`src/rtl/sd_cmd_pkg.sv`:
```
// Shared types and the CRC7 helper for the SD command frame receiver.
package sd_cmd_pkg;

    typedef enum logic [2:0] {
        ST_IDLE = 3'd0,
        ST_TXB  = 3'd1,
        ST_CMD  = 3'd2,
        ST_ARG  = 3'd3,
        ST_CRC  = 3'd4,
        ST_ENDB = 3'd5
    } state_t;

    localparam int unsigned     CRC_W     = 7;
    localparam logic [CRC_W-1:0] CRC7_POLY = 7'h09;

    // One serial step of CRC7 (x^7 + x^3 + 1), bits presented in wire order.
    function automatic logic [CRC_W-1:0] crc7_next(input logic [CRC_W-1:0] crc, input logic din);
        logic fb;
        fb = crc[CRC_W-1] ^ din;
        return {crc[CRC_W-2:0], 1'b0} ^ (fb ? CRC7_POLY : '0);
    endfunction

endpackage

```
`src/rtl/sd_frame_fifo.sv`:
```
// Small synchronous frame queue; valid/ready on the read side.
module sd_frame_fifo #(
    parameter int unsigned DEPTH = 2,
    parameter int unsigned WIDTH = 39
) (
    input  logic             clock,
    input  logic             reset,
    input  logic             push,
    input  logic [WIDTH-1:0] push_data,
    output logic             full,
    output logic             out_valid,
    input  logic             out_ready,
    output logic [WIDTH-1:0] out_data,
    output logic             pop
);
    localparam int unsigned AW      = $clog2(DEPTH);
    localparam logic [AW:0] PTR_ONE = (AW + 1)'(1);

    logic [WIDTH-1:0] mem [DEPTH];
    logic [AW:0]      wr_ptr;
    logic [AW:0]      rd_ptr;
    logic             wr_en;

    assign out_valid = (wr_ptr != rd_ptr);
    assign full      = (wr_ptr[AW] != rd_ptr[AW]) && (wr_ptr[AW-1:0] == rd_ptr[AW-1:0]);
    assign pop       = out_valid && out_ready;
    // A push into a full queue still succeeds when the head leaves on the same edge.
    assign wr_en     = push && (!full || pop);
    assign out_data  = mem[rd_ptr[AW-1:0]];

    // Pointer and storage update; storage is cleared so the head reads 0 after reset.
    always_ff @(posedge clock or negedge reset) begin
        if (!reset) begin
            wr_ptr <= '0;
            rd_ptr <= '0;
            mem    <= '{default: '0};
        end else begin
            if (wr_en) begin
                mem[wr_ptr[AW-1:0]] <= push_data;
                wr_ptr              <= wr_ptr + PTR_ONE;
            end
            if (pop) begin
                rd_ptr <= rd_ptr + PTR_ONE;
            end
        end
    end

endmodule

```
`src/rtl/sd_cmd_frame_rx.sv`:
```
// SD-style command frame receiver: deserialise, check framing and CRC7, queue frames.
module sd_cmd_frame_rx
    import sd_cmd_pkg::*;
#(
    parameter int unsigned CMD_W        = 6,
    parameter int unsigned ARG_W        = 32,
    parameter int unsigned MSB_FIRST    = 0,
    parameter int unsigned CRC_EN       = 1,
    parameter int unsigned DROP_BAD_CRC = 1,
    parameter int unsigned FIFO_DEPTH   = 2
) (
    input  logic             clock,
    input  logic             reset,
    input  logic             spi_cs,
    input  logic             spi_di,
    output logic             frame_valid,
    input  logic             frame_ready,
    output logic [CMD_W-1:0] frame_cmd,
    output logic [ARG_W-1:0] frame_arg,
    output logic             frame_crc_ok,
    output logic             busy,
    output logic             cmd_done,
    output logic             arg_done,
    output logic             err_crc,
    output logic             err_frame,
    output logic             err_overflow,
    output logic [7:0]       err_count,
    output logic [2:0]       dbg_state,
    output logic [7:0]       dbg_count
);
    localparam int unsigned FW       = CMD_W + ARG_W + 1;
    localparam logic [7:0]  CMD_LAST = 8'(CMD_W - 1);
    localparam logic [7:0]  ARG_LAST = 8'(ARG_W - 1);
    localparam logic [7:0]  CRC_LAST = 8'(CRC_W - 1);

    state_t           state;
    state_t           state_nx;
    logic [7:0]       count;
    logic [CMD_W-1:0] cmd_sr;
    logic [ARG_W-1:0] arg_sr;
    logic [CRC_W-1:0] crc_calc;
    logic [CRC_W-1:0] crc_rx;

    logic             cmd_last;
    logic             arg_last;
    logic             frame_bad;
    logic             frame_end;
    logic             crc_match;
    logic             crc_bad;
    logic             push_req;
    logic             ovf;
    logic             fifo_full;
    logic             fifo_pop;
    logic [8:0]       err_sum;
    logic [FW-1:0]    head;

    assign crc_match = (CRC_EN == 0) || (crc_rx == crc_calc);
    assign crc_bad   = frame_end && !crc_match;
    assign push_req  = frame_end && (crc_match || (DROP_BAD_CRC == 0));
    assign ovf       = push_req && fifo_full && !fifo_pop;

    // State register.
    always_ff @(posedge clock or negedge reset) begin
        if (!reset) begin
            state <= ST_IDLE;
        end else begin
            state <= state_nx;
        end
    end

    // Next-state and per-edge event strobes; chip-select release aborts any frame.
    always_comb begin
        state_nx  = state;
        cmd_last  = 1'b0;
        arg_last  = 1'b0;
        frame_bad = 1'b0;
        frame_end = 1'b0;
        if (state != ST_IDLE && spi_cs) begin
            state_nx = ST_IDLE;
        end else begin
            case (state)
                ST_IDLE: if (!spi_cs && !spi_di) state_nx = ST_TXB;
                ST_TXB: begin
                    if (spi_di) begin
                        state_nx = ST_CMD;
                    end else begin
                        state_nx  = ST_IDLE;
                        frame_bad = 1'b1;
                    end
                end
                ST_CMD: begin
                    if (count == CMD_LAST) begin
                        state_nx = ST_ARG;
                        cmd_last = 1'b1;
                    end
                end
                ST_ARG: begin
                    if (count == ARG_LAST) begin
                        state_nx = ST_CRC;
                        arg_last = 1'b1;
                    end
                end
                ST_CRC: if (count == CRC_LAST) state_nx = ST_ENDB;
                ST_ENDB: begin
                    state_nx = ST_IDLE;
                    if (spi_di) frame_end = 1'b1;
                    else        frame_bad = 1'b1;
                end
                default: state_nx = ST_IDLE;
            endcase
        end
    end

    // Field shifters, bit counter and running CRC.
    always_ff @(posedge clock or negedge reset) begin
        if (!reset) begin
            count    <= '0;
            cmd_sr   <= '0;
            arg_sr   <= '0;
            crc_calc <= '0;
            crc_rx   <= '0;
        end else begin
            if (state_nx != state) begin
                count <= '0;
            end else if (state == ST_CMD || state == ST_ARG || state == ST_CRC) begin
                count <= count + 8'd1;
            end
            case (state)
                // Start bit is 0 and the CRC starts at 0, so its contribution is just 0.
                ST_IDLE: crc_calc <= '0;
                ST_TXB:  crc_calc <= crc7_next(crc_calc, spi_di);
                ST_CMD: begin
                    crc_calc <= crc7_next(crc_calc, spi_di);
                    if (MSB_FIRST != 0) cmd_sr <= {cmd_sr[CMD_W-2:0], spi_di};
                    else                cmd_sr <= {spi_di, cmd_sr[CMD_W-1:1]};
                end
                ST_ARG: begin
                    crc_calc <= crc7_next(crc_calc, spi_di);
                    if (MSB_FIRST != 0) arg_sr <= {arg_sr[ARG_W-2:0], spi_di};
                    else                arg_sr <= {spi_di, arg_sr[ARG_W-1:1]};
                end
                ST_CRC:  crc_rx <= {crc_rx[CRC_W-2:0], spi_di};
                default: ;
            endcase
        end
    end

    // Saturating error accumulation; concurrent errors each count.
    always_comb begin
        err_sum = {1'b0, err_count} + 9'(crc_bad) + 9'(frame_bad) + 9'(ovf);
    end

    // Registered event pulses and error counter.
    always_ff @(posedge clock or negedge reset) begin
        if (!reset) begin
            cmd_done     <= 1'b0;
            arg_done     <= 1'b0;
            err_crc      <= 1'b0;
            err_frame    <= 1'b0;
            err_overflow <= 1'b0;
            err_count    <= '0;
        end else begin
            cmd_done     <= cmd_last;
            arg_done     <= arg_last;
            err_crc      <= crc_bad;
            err_frame    <= frame_bad;
            err_overflow <= ovf;
            err_count    <= (err_sum > 9'd255) ? 8'hFF : err_sum[7:0];
        end
    end

    sd_frame_fifo #(
        .DEPTH (FIFO_DEPTH),
        .WIDTH (FW)
    ) u_fifo (
        .clock     (clock),
        .reset     (reset),
        .push      (push_req),
        .push_data ({crc_match, cmd_sr, arg_sr}),
        .full      (fifo_full),
        .out_valid (frame_valid),
        .out_ready (frame_ready),
        .out_data  (head),
        .pop       (fifo_pop)
    );

    assign {frame_crc_ok, frame_cmd, frame_arg} = head;
    assign busy      = (state != ST_IDLE);
    assign dbg_state = state;
    assign dbg_count = count;

endmodule
```
`config.mk`:
```
export PLATFORM = ihp-sg13g2
export DESIGN_NAME = sd_cmd_frame_rx
export DESIGN_NICKNAME = d
export VERILOG_FILES = /design/src/rtl/sd_cmd_pkg.sv /design/src/rtl/sd_frame_fifo.sv /design/src/rtl/sd_cmd_frame_rx.sv
export SDC_FILE = /design/constraint.sdc
export NUM_CORES = 1
export LEC_CHECK = 0
export BUFFER_PORTS_ARGS = -buffer_cell sg13g2_buf_2
export CAP_MARGIN = 20
export CORE_MARGIN = 25
export CORE_UTILIZATION = 52
export DETAILED_ROUTE_END_ITERATION = 12
export GPL_TIMING_DRIVEN = 1
export PLACE_DENSITY = 0.79
export SYNTH_ARGS = -nofsm -noshare
export SYNTH_HDL_FRONTEND = slang
export SYNTH_SLANG_ARGS = --single-unit
export TNS_END_PERCENT = 1
```
`constraint.sdc`:
```
create_clock -name clock -period 1.25 [get_ports clock]
set_input_delay 0.25 -clock clock [delete_from_list [all_inputs] [get_ports clock]]
set_output_delay 0.25 -clock clock [all_outputs]
set_load 0.005 [all_outputs]
```
==> Word level (Yosys, flattened, before mapping) <==
Index checks and enable logic that the tools add are counted.
{ "totals": {"ff_bits": 158, "latch_bits": 0, "mem_bits_rw": 0, "romBits": 0, "input_bits": 5, "out_inout_bits": 65, "word_cells": 97, "mem_count": 0} }
{ "op_classes": {"add_sub_neg": 6, "mul": 0, "n_div": 0, "order_cmp": 4, "n_eq_ne": 13, "shifts": 0, "muxes": 30, "bitwise": 4, "reduce_logical": 24} }
{ "op_table": {"columns": ["cell", "n"], "rows": [
  ["$mux W39", 4],
  ["$bwmux W78", 1],
  ["$demux W39 S1", 1],
  ["$mux W8", 3],
  ["$add A9 B1 Y9", 2],
  ["$eq A8 B3 Y1 const B", 2],
  ["$mux W3", 5],
  ["$pmux W3 S5", 1],
  ["$pmux W7 S2", 1],
  ["$mux W1", 12],
  ["$logic_and A1 B1 Y1", 10],
  ["$add A8 B1 Y9", 1],
  ["$gt A9 B8 Y1 const B", 1],
  ["$add A8 B1 Y8 const B", 1],
  ["$eq A8 B5 Y1 const B", 1],
  ["$eq A7 B7 Y1", 1],
  ["$xor A7 B4 Y7", 1],
  ["$eq A3 B2 Y1 const B", 2],
  ["$eq A3 B3 Y1 const B", 2],
  ["$logic_not A1 Y1", 5],
  ["$add A2 B1 Y2 const B", 2],
  ["$ge A2 B2 Y1 const B", 2],
  ["$mux W4", 1],
  ["$not A1 Y2", 2],
  ["other kinds (14)", 17]
]} }

==> Logic depth before layout (Yosys ltp) <==
Gate-level depths: netlist of run 1.
{ "depth": {"word_depth": 9, "ltp_mapped": 9, "depth_no_buf": 6} }

==> Cells and area by module <==
Synthesis of run 1 repeated with hierarchy kept, for this count alone.
{ "unflattened": {"hier_cells": 523, "hier_area_um2": 12715.2} }
{ "by_module_without_submodules": {"columns": ["module", "instances", "cells_each", "area_per_inst_um2", "seq_area_each_um2"], "rows": [
  ["sd_frame_fifo", 1, 240, 6586.3, 4017.1],
  ["sd_cmd_frame_rx", 1, 283, 6129.0, 3723.1]
]} }

==> Worst setup path before layout of run 1 <==
No wires, ideal clock.
{ "synth_path": {"kind": "reg-to-reg", "start": "register crc_calc[3]", "end": "register u_fifo.mem[40] in the netlist's numbering", "setup_time_ns": 0.122, "t_arrival_ns": 1.201, "required_time_ns": 1.128, "setup_slack_ns": -0.073, "path_stages_with_launch": 9, "n_path_buf": 3, "period_less_slack_ns": 1.323, "path_cell_list": "dfrbpq_1 > xor2_1 > nor4_2 > nand3b_1 > buf_4 > nor3_2 > buf_8 > buf_16 > mux2_1"} }
{ "synth_via": {"elab_chain_cells": 3} }
{ "synth_rtl": {"columns": ["element", "line", "text"], "rows": [
  ["start, declared", "sd_cmd_frame_rx.sv:41", "logic [CRC_W-1:0] crc_calc;"],
  ["start signal, assigned", "sd_cmd_frame_rx.sv:131", "ST_TXB: crc_calc <= crc7_next(crc_calc, spi_di);"],
  ["start signal, assigned", "sd_cmd_frame_rx.sv:133", "crc_calc <= crc7_next(crc_calc, spi_di);"],
  ["start signal, assigned", "sd_cmd_frame_rx.sv:138", "crc_calc <= crc7_next(crc_calc, spi_di);"],
  ["$eq A7 B7 Y1", "sd_cmd_frame_rx.sv:57", "assign crc_match = (CRC_EN == 0) || (crc_rx == crc_calc);"],
  ["$logic_and A1 B1 Y1", "sd_cmd_frame_rx.sv:59", "assign push_req = frame_end && (crc_match || (DROP_BAD_CRC == 0));"],
  ["$logic_and A1 B1 Y1", "sd_frame_fifo.sv:28", "assign wr_en = push && (!full || pop);"],
  ["end signal, assigned by index", "sd_frame_fifo.sv:39", "mem[wr_ptr[AW-1:0]] <= push_data;"],
  ["end, declared", "sd_frame_fifo.sv:19", "logic [WIDTH-1:0] mem [DEPTH];"]
]} }
No other way between the ends.
A chain may end at the register's enable or synchronous reset.

==> Worst setup path in the final report of run 1 <==
{ "layout_path": {"start": "register crc_calc[1]", "end": "register u_fifo.mem[72] in the netlist's numbering"} }
The elaborated chain is that of the path after synthesis.

==> summary.txt, run 1 <==
Timing
  • Max-fanout violation count: 1
  • Post-Route Skew: 0.0106 ns
  • Min cycle time layout: around 1.4 ns
  • Final setup vio count: about 100
  • Max Freq: roughly 720 MHz
  • RSZ-0062 raised after global routing: true
  • Final Cycle Share: 111%
  • Worst-margin pin slew: between 0.3 and 0.4 ns
  • Worst hold slack: approximately 0.12 ns
  • Final Hold Vio Count: 0
  • Headroom to the max-slew limit: 84.7%
  • Max-slew violations: 0
  • Worst setup margin: -0.138 ns

Clock network
  • Clk sinks: ~160
  • Clock latency on the worst-skew pair: roughly 0.37 ns
  • Clk root buf: buf_8
  • CTS buffer count: 49
  • Hold_buf cts: 0
  • Clock buffer depth: 3
  • CTS tree: built
  • Clk pin slew, worst setup/hold paths: ~0.030 ns
  • H-tree Lvls: 5

Floorplan
  • Core ar.: 23400 um^2
  • Num rows: 40
  • Die W: about 210 um
  • Chip height: 205 um
  • Initial core utilization: a little over half
  • Die Area: 42200 um^2
  • IO Count: 70
  • Num tapcells: 0

Power
  • Switching power: 2.29 mW
  • Leakage power: roughly 630 nW
  • Total internal power: 11.8 mW
  • Worst VDD drop: 25400 uV
  • Comb pwr share: 9.6%
  • Pwr dens: 899 nW/um^2
  • Flop pwr share: between 50% and 60%
  • Switching portion of total power: 16.2%
  • Clk pwr share: 38.5%
  • Pwr Total: between 10 and 15 mW

Placed design
  • Dpl hpwl: about 15000 um
  • Placer congestion estimate: approximately 0.51
  • Input/output buffers: 69

Cells and area
  • Most frequent cells in the layout: 160 x mux2_1, 156 x dfrbpq_1, 77 x buf_2
  • Area growth from synthesis to layout: 24.7%
  • Final Util: between 60% and 70%
  • Share of layout cells above drive strength 1: 26.6%
  • Commonest non-fill, non-tap cell in the layout: mux2_1
  • N_diodes: 0
  • Final Net Count: 697

Drt
  • DRT Pass-1 Iters: 4
  • Via Count: approximately 4300
  • Initial DRC Count: between 150 and 200
  • WL/cell: about 29 um
  • Post-route DRC: 0
  • DRT antenna net count: 0
  • Routed vias/inst: about 6.2
  • Post-Route WL: 20300 um

GRT
  • First-pass GRT wire length: 32500 um
  • Metal2 Use GR: between 15 and 20%
  • Antenna violations before repair: 0
  • GR peak layer: Metal2
  • Grt Metal4 use: less than 1%
  • Total Routing Usage GR: between 6 and 7%
  • Largest net degree at the start of global routing: 17
  • Vias in the first global route: about 4800
  • GR Util Metal3: around 10%
  • Total grt overflow: 0

Critical path
  • Setup CP Type: register to register
  • Startpoint Class: register
  • Endpoint class of the critical path: register
  • Worst Path Max Fanout: 7
  • Worst EP arrival: 1.63 ns
  • Worst EP required: 1.50 ns

Outcome
  • Failing checks: fanout limit, setup timing
  • Outcome: finished with violations

Yosys
  • Post-synthesis register bit count: about 160
  • Share of the yosys chip area belonging to registers: about three fifths
  • Mean Syn Cell Area: around 25 um^2
  • Post-synthesis cell type count: 32
  • Yosys warns: 1
  • Synth Net Count: ~500
  • Cell count after synthesis: a little under 500
  • Mapped Area: approximately 13000 um^2

Hold path
  • Hold Crit Class: primary input to register

Run
  • Max Cap Viol: 0
power groups by stage:
stage	logic, mW	clock network [mW]	registers (mW)
2_1_floorplan	0.681	0	7.31
3_3_place_gp	0.966	0	7.34
3_5_place_dp	0.985	0	7.35
4_1_cts	1.36	5.47	7.30
5_1_grt	1.44	5.70	7.32
6_report	1.35	5.43	7.30
cell usage after synthesis:
| library cell | instances | area share [%] |
|---|---|---|
| nor2_1 | 13 | 0.75 |
| a21o_1 | 5 | 0.51 |
| buf_2 | 2 | 0.14 |
| nand2_1 | 26 | 1.5 |
| o21ai_1 | 13 | 0.94 |
| a21oi_1 | 8 | 0.58 |
| a22oi_1 | 1 | 0.086 |
| xnor2_1 | 12 | 1.4 |
| inv_1 | 4 | 0.17 |
| and4_1 | 1 | 0.12 |
| buf_16 | 1 | 0.36 |
| nand2b_1 | 3 | 0.22 |
| inv_2 | 1 | 0.058 |
| buf_1 | 17 | 0.98 |
| buf_8 | 4 | 0.75 |
| and2_1 | 3 | 0.22 |
| dfrbpq_1 | 158 | 62 |
| mux2_1 | 160 | 23 |
| nor3_1 | 7 | 0.51 |
| nand3b_1 | 2 | 0.20 |
| or4_1 | 1 | 0.12 |
| nand2_2 | 1 | 0.087 |
| nor3_2 | 3 | 0.39 |
| nor2b_1 | 7 | 0.51 |
| mux2_2 | 5 | 0.79 |
| or2_1 | 3 | 0.22 |
| nand3_1 | 9 | 0.65 |
| nor4_2 | 1 | 0.17 |
| xor2_1 | 14 | 1.6 |
| nor2_2 | 1 | 0.087 |
| and3_1 | 4 | 0.40 |
| buf_4 | 7 | 0.81 |
logic make-up (layout without fill, tap and decap cells):
family                 count (synthesis)  in the layout  share of synthesized area, %
AO/OA/AOI/OAI                         27             27                          2.11
buffers and inverters                 36            231                          3.28
flip-flops                           158            158                          61.6
multiplexers                         165            165                          23.9
AND/OR/NAND/NOR                       85             85                          6.14
XOR/XNOR                              26             26                          3.00
metrics by stage:
step,instances,setup TNS (ns),setup WS (ns),cell area (um^2)
global route,692,-18.30,-0.237,15700
finish,692,-7.70,-0.138,15700
global placement,639,-5.24,-0.111,13800
floorplan,497,-0.777,-0.0726,12600
detailed placement,639,-7.50,-0.151,13800
CTS,692,-5.50,-0.0990,15600
layout make-up:
type,instances,area (um^2)
Multi-Input combinational cell,303,4470
Fill cell,971,7700
Timing Repair Buffer,175,1910
Sequential cell,158,7740
Inverter,5,29.0
Clock buffer,49,1500
Clock inverter,2,10.9
metal layers:
layer   part of all wire [%]  wire length, um  vias up
Metal5                     0                0        -
Metal4                   1.6              317        0
Metal3                    44             8850       55
Metal2                    55            11200     1986
Metal1                     -                -     2264
state kept, by name, indices dropped and copies added, names as in the netlist, 2 cells and up:
name,cells
u_fifo.wr_ptr,2
u_fifo.rd_ptr,2
arg_sr,32
cmd_sr,6
dbg_state,3
dbg_count,8
crc_rx,7
u_fifo.mem,78
crc_calc,7
err_count,8
critical path, cell delays in order, from the launching register on:
cell      delay, ns
dfrbpq_1       0.19
xor2_1         0.12
nor4_2         0.17
nand3b_1       0.14
buf_4          0.11
nor3_2         0.12
buf_4          0.17
buf_8          0.09
mux2_1         0.15
worst paths after layout:
check                                            from                         end  slack [ns]  depth (start not counted)
max reg2reg                   crc_calc[1]$_DFFE_PN0P_  u_fifo.mem[72]$_DFFE_PN0P_       -0.14                          8
max                           crc_calc[1]$_DFFE_PN0P_  u_fifo.mem[72]$_DFFE_PN0P_       -0.14                          8
min                                       frame_ready      err_overflow$_DFF_PN0_        0.12                          3
min in group asynchronous                       reset  u_fifo.mem[50]$_DFFE_PN0P_        0.24                          2
min reg2reg                u_fifo.mem[38]$_DFFE_PN0P_  u_fifo.mem[38]$_DFFE_PN0P_        0.30                          1
max in group asynchronous                       reset  u_fifo.mem[72]$_DFFE_PN0P_        0.63                          3
repair_timing:
action,4_1_cts,5_1_grt
resized for setup,35,9
gates cloned,0,0
pin swaps,5,11
setup endpoints to repair,147,135
setup buffers,2,0
Note: power is estimated with default switching activity, not from simulation.
==> inputs of run 2 (changes only) <==
--- a/config.mk
+++ b/config.mk
@@ -8,11 +8,12 @@
 export BUFFER_PORTS_ARGS = -buffer_cell sg13g2_buf_2
 export CAP_MARGIN = 20
 export CORE_MARGIN = 25
-export CORE_UTILIZATION = 52
+export CORE_UTILIZATION = 53
 export DETAILED_ROUTE_END_ITERATION = 12
 export GPL_TIMING_DRIVEN = 1
-export PLACE_DENSITY = 0.79
+export PLACE_DENSITY = 0.8
 export SYNTH_ARGS = -nofsm -noshare
 export SYNTH_HDL_FRONTEND = slang
+export SYNTH_HIERARCHICAL = 1
 export SYNTH_SLANG_ARGS = --single-unit
 export TNS_END_PERCENT = 1
==> summary.txt, run 2 <==
Drt
  • DRT antenna net count: 0 (unchanged)
  • Post-Route WL: 21500 um (was 20300 um)
  • Initial DRC Count: 251 (was 194)
  • Post-route DRC: 0 (unchanged)
  • Routed vias/inst: 6.16 (was 6.22)
  • DRT Pass-1 Iters: 4 (unchanged)
  • WL/cell: 29.3 um (was 29.4 um)
  • Via Count: 4519 (was 4305)

Yosys
  • Simple logic cell fraction of the synthesized area: 7.25% (was 6.14%)
  • Most frequent cells after synthesis: 170 x mux2_1, 158 x dfrbpq_1, 30 x nand2_1, 17 x xnor2_1, 14 x nor2_1 (was 160 x mux2_1, 158 x dfrbpq_1, 26 x nand2_1, 17 x buf_1, 14 x xor2_1)
  • Yosys top cell area share: 60.9% (was 61.6%)
  • Synth area leader: dfrbpq_1 (unchanged)
  • Post-synthesis mux area share: 24.3% (was 23.9%)
  • Post-synthesis register bit count: 158 (unchanged)
  • Ys flop type: dfrbpq_1 (unchanged)
  • Mapped Area: 12700 um^2 (was 12600 um^2)
  • XOR/XNOR Fraction of Synth Area: 2.17% (was 3.00%)
  • Post-synthesis cell type count: 30 (was 32)
  • Share of the yosys chip area belonging to registers: 60.9% (was 61.6%)
  • Cell count after synthesis: 523 (was 497)
  • Yosys warns: 4 (was 1)
  • Main area contributors after synthesis: dfrbpq_1 61%, mux2_1 24%, xnor2_1 1.9% (was dfrbpq_1 62%, mux2_1 23%, xor2_1 1.6%)
  • Synth Net Count: 528 (was 502)
  • Compound-Gate Fraction of Synth Area: 2.91% (was 2.11%)
  • Cell with the most instances after synthesis: mux2_1 (unchanged)
  • Mean Syn Cell Area: 24.3 um^2 (was 25.3 um^2)
  • Largest family of logic cells by synthesized area: multiplexers (unchanged)

Power
  • Comb pwr share: 2.9% (was 9.6%)
  • Pwr dens: 812 nW/um^2 (was 899 nW/um^2)
  • Clk pwr share: 42.0% (was 38.5%)
  • Switching portion of total power: 15.1% (was 16.2%)
  • Total internal power: 11.1 mW (was 11.8 mW)
  • Leakage power: 597 nW (was 629 nW)
  • Flop pwr share: 55.1% (was 51.8%)
  • Switching power: 1.97 mW (was 2.29 mW)
  • Worst VDD drop: 9770 uV (was 25400 uV)

Floorplan
  • Die Area: 42000 um^2 (was 42200 um^2)
  • Die W: 205 um (about the same)
  • Num tapcells: 0 (unchanged)
  • Initial core utilization: 54.6% (was 53.8%)
  • Num rows: 40 (unchanged)
  • IO Count: 70 (unchanged)
  • Core ar.: 23300 um^2 (was 23400 um^2)
  • Chip height: 205 um (about the same)

Cells and area
  • Final Util: 68.9% (was 67.0%)
  • Reg with most FFs: u_fifo/mem (was u_fifo.mem)
  • Most frequent cells in the layout: 170 x mux2_1, 150 x dfrbpq_1, 89 x buf_2 (was 160 x mux2_1, 156 x dfrbpq_1, 77 x buf_2)
  • Final Net Count: 738 (was 697)
  • Max reg flops: 78 (unchanged)
  • Commonest non-fill, non-tap cell in the layout: mux2_1 (unchanged)
  • # fillers: 985 (was 971)
  • N_diodes: 0 (unchanged)
  • Largest regs: u_fifo/mem: 78 flops, arg_sr: 32 flops (was u_fifo.mem: 78 flops, arg_sr: 32 flops)
  • Share of layout cells above drive strength 1: 26.2% (was 26.6%)
  • Area growth from synthesis to layout: 26.3% (was 24.7%)

Critical path
  • Max stage delay on crit path: 0.20 ns (was 0.19 ns)
  • Startpoint Class: register (unchanged)
  • Family with the most delay on the worst path: simple AND/OR/NAND/NOR gates (unchanged)
  • Worst EP required: 1.50 ns (about the same)
  • Buf/Inv on CP: 1 (was 3)
  • Worst path slowest cell: dfrbpq_2 (was dfrbpq_1)
  • Worst Path Max Fanout: 7 (unchanged)
  • CP cell instances: xor2_1, nand2b_1, and2_1, nand2b_2, nand4_1, o21ai_1, buf_4, a21oi_1, mux2_1 (was xor2_1, nor4_2, nand3b_1, buf_4, nor3_2, buf_4, buf_8, mux2_1)
  • Setup CP Type: register to register (unchanged)
  • Endpoint class of the critical path: register (unchanged)
  • Worst EP arrival: 1.59 ns (was 1.63 ns)

Clock network
  • Clock buffer depth: 3 (unchanged)
  • CTS buffer count: 49 (unchanged)
  • Clock latency on the worst-skew pair: 0.37 ns (about the same)
  • CTS tree: built (unchanged)
  • Clk pin slew, worst setup/hold paths: 0.03 ns (about the same)
  • Clk root buf: buf_8 (unchanged)
  • Hold_buf cts: 0 (unchanged)
  • Clk sinks: 158 (unchanged)
  • H-tree Lvls: 5 (unchanged)

Placed design
  • Dpl ws: -0.141 ns (was -0.151 ns)
  • Dpl hpwl: 15400 um (was 14800 um)
  • Input/output buffers: 69 (unchanged)
  • Placer congestion estimate: 0.511 (was 0.514)

Timing
  • Final setup vio count: 107 (was 103)
  • Worst hold slack: 0.144 ns (was 0.115 ns)
  • Min cycle time layout: 1.34 ns (was 1.39 ns)
  • Final Hold Vio Count: 0 (unchanged)
  • RSZ-0062 raised after global routing: true (unchanged)
  • Max-slew violations: 0 (unchanged)
  • Worst setup margin: -0.0912 ns (was -0.138 ns)
  • Final Cycle Share: 107% (was 111%)
  • Headroom to the max-slew limit: 90.3% (was 84.7%)
  • Worst-margin pin slew: 0.243 ns (was 0.383 ns)
  • Post-Route Skew: 0.0130 ns (was 0.0106 ns)
  • Max-fanout violation count: 1 (unchanged)
  • Setup TNS: -5.45 ns (was -7.70 ns)
  • Max Freq: 746 MHz (was 720 MHz)

GRT
  • Largest net degree at the start of global routing: 17 (unchanged)
  • First-pass GRT wire length: 34200 um (was 32500 um)
  • Antenna violations before repair: 0 (unchanged)
  • Total grt overflow: 0 (unchanged)
  • Total Routing Usage GR: 7.00% (was 6.66%)
  • Vias in the first global route: 4961 (was 4752)

Outcome
  • Failing checks: fanout limit, setup timing (unchanged)
  • Outcome: finished with violations (unchanged)

Hold path
  • Hold Crit Class: primary input to async pin (was primary input to register)

Run
  • Max Cap Viol: 0 (unchanged)
## run 2: cell types whose count changed after synthesis, moves of 6 or more
cell | previous run | this run
mux2_1 | 160 | 170
buf_1 | 17 | 10
and2_1 | 3 | 12
xor2_1 | 14 | 2
nand4_1 | 0 | 6
buf_2 | 2 | 9
## run 2: final cells by class
class	count	area [um^2]	area share (%)
Multi-Input combinational cell	330	4690	29.2
Sequential cell	158	7750	48.3
Inverter	9	50.8	0.316
Clock inverter	2	10.9	0.0678
Timing Repair Buffer	185	2040	12.7
Clock buffer	50	1510	9.41
## run 2: through the flow
| step | power, mW | std cells | instance area, um^2 |
|---|---|---|---|
| 3_5_place_dp | 7.61 | 674 | 14200 |
| 2_1_floorplan | 7.39 | 523 | 12800 |
| 5_1_grt | 13.4 | 734 | 16100 |
| 3_3_place_gp | 7.58 | 673 | 14200 |
| 6_report | 13.0 | 734 | 16100 |
| 4_1_cts | 13.1 | 733 | 15900 |
## run 2: repair_timing
action,4_1_cts,5_1_grt
setup buffers,7,1
endpoints found under the setup margin,127,147
endpoints found under the hold margin,0,0
pin swaps,4,5
resized for setup,33,20
## run 2: cell families (layout without fill, tap and decap cells)
family / Yosys count / in the layout
simple gates: 105 / 105
flops: 158 / 158
mux: 170 / 170
xor+xnor: 19 / 19
compound gates: 36 / 36
buf+inv: 35 / 246
## run 2: power groups by stage
| stage | clock, mW | combinational (mW) | sequential, mW |
|---|---|---|---|
| floorplan | 0 | 0.176 | 7.21 |
| global placement | 0 | 0.355 | 7.23 |
| detailed placement | 0 | 0.372 | 7.24 |
| CTS | 5.53 | 0.381 | 7.18 |
| global route | 5.76 | 0.426 | 7.20 |
| finish | 5.47 | 0.384 | 7.19 |
## run 2: routing by layer
| metal | GRT usage, % | routed length [um] | vias to the layer above |
|---|---|---|---|
| Metal1 | - | - | 2396 |
| Metal2 | 18.4 | 12300 | 2073 |
| Metal3 | 10.4 | 8910 | 48 |
| Metal4 | 0 | 237 | 2 |
| Metal5 | 0 | 1 | - |
## run 2: final timing paths
| check | slack [ns] | depth (start not counted) | endpoint | start |
|---|---|---|---|---|
| setup reg to reg | -0.09 | 9 | err_count[1]$_DFF_PN0_ | u_fifo/rd_ptr[0]$_DFFE_PN0P_ |
| max in group asynchronous | 0.51 | 4 | dbg_count[5]$_DFFE_PN0P_ | reset |
| hold reg to reg | 0.31 | 1 | u_fifo/mem[34]$_DFFE_PN0P_ | u_fifo/mem[34]$_DFFE_PN0P_ |
| hold / removal | 0.14 | 1 | err_count[0]$_DFF_PN0_ | reset |
| min in group clock | 0.14 | 3 | dbg_state[2]$_DFF_PN0_ | spi_cs |
| setup / recovery | -0.09 | 9 | err_count[1]$_DFF_PN0_ | u_fifo/rd_ptr[0]$_DFFE_PN0P_ |
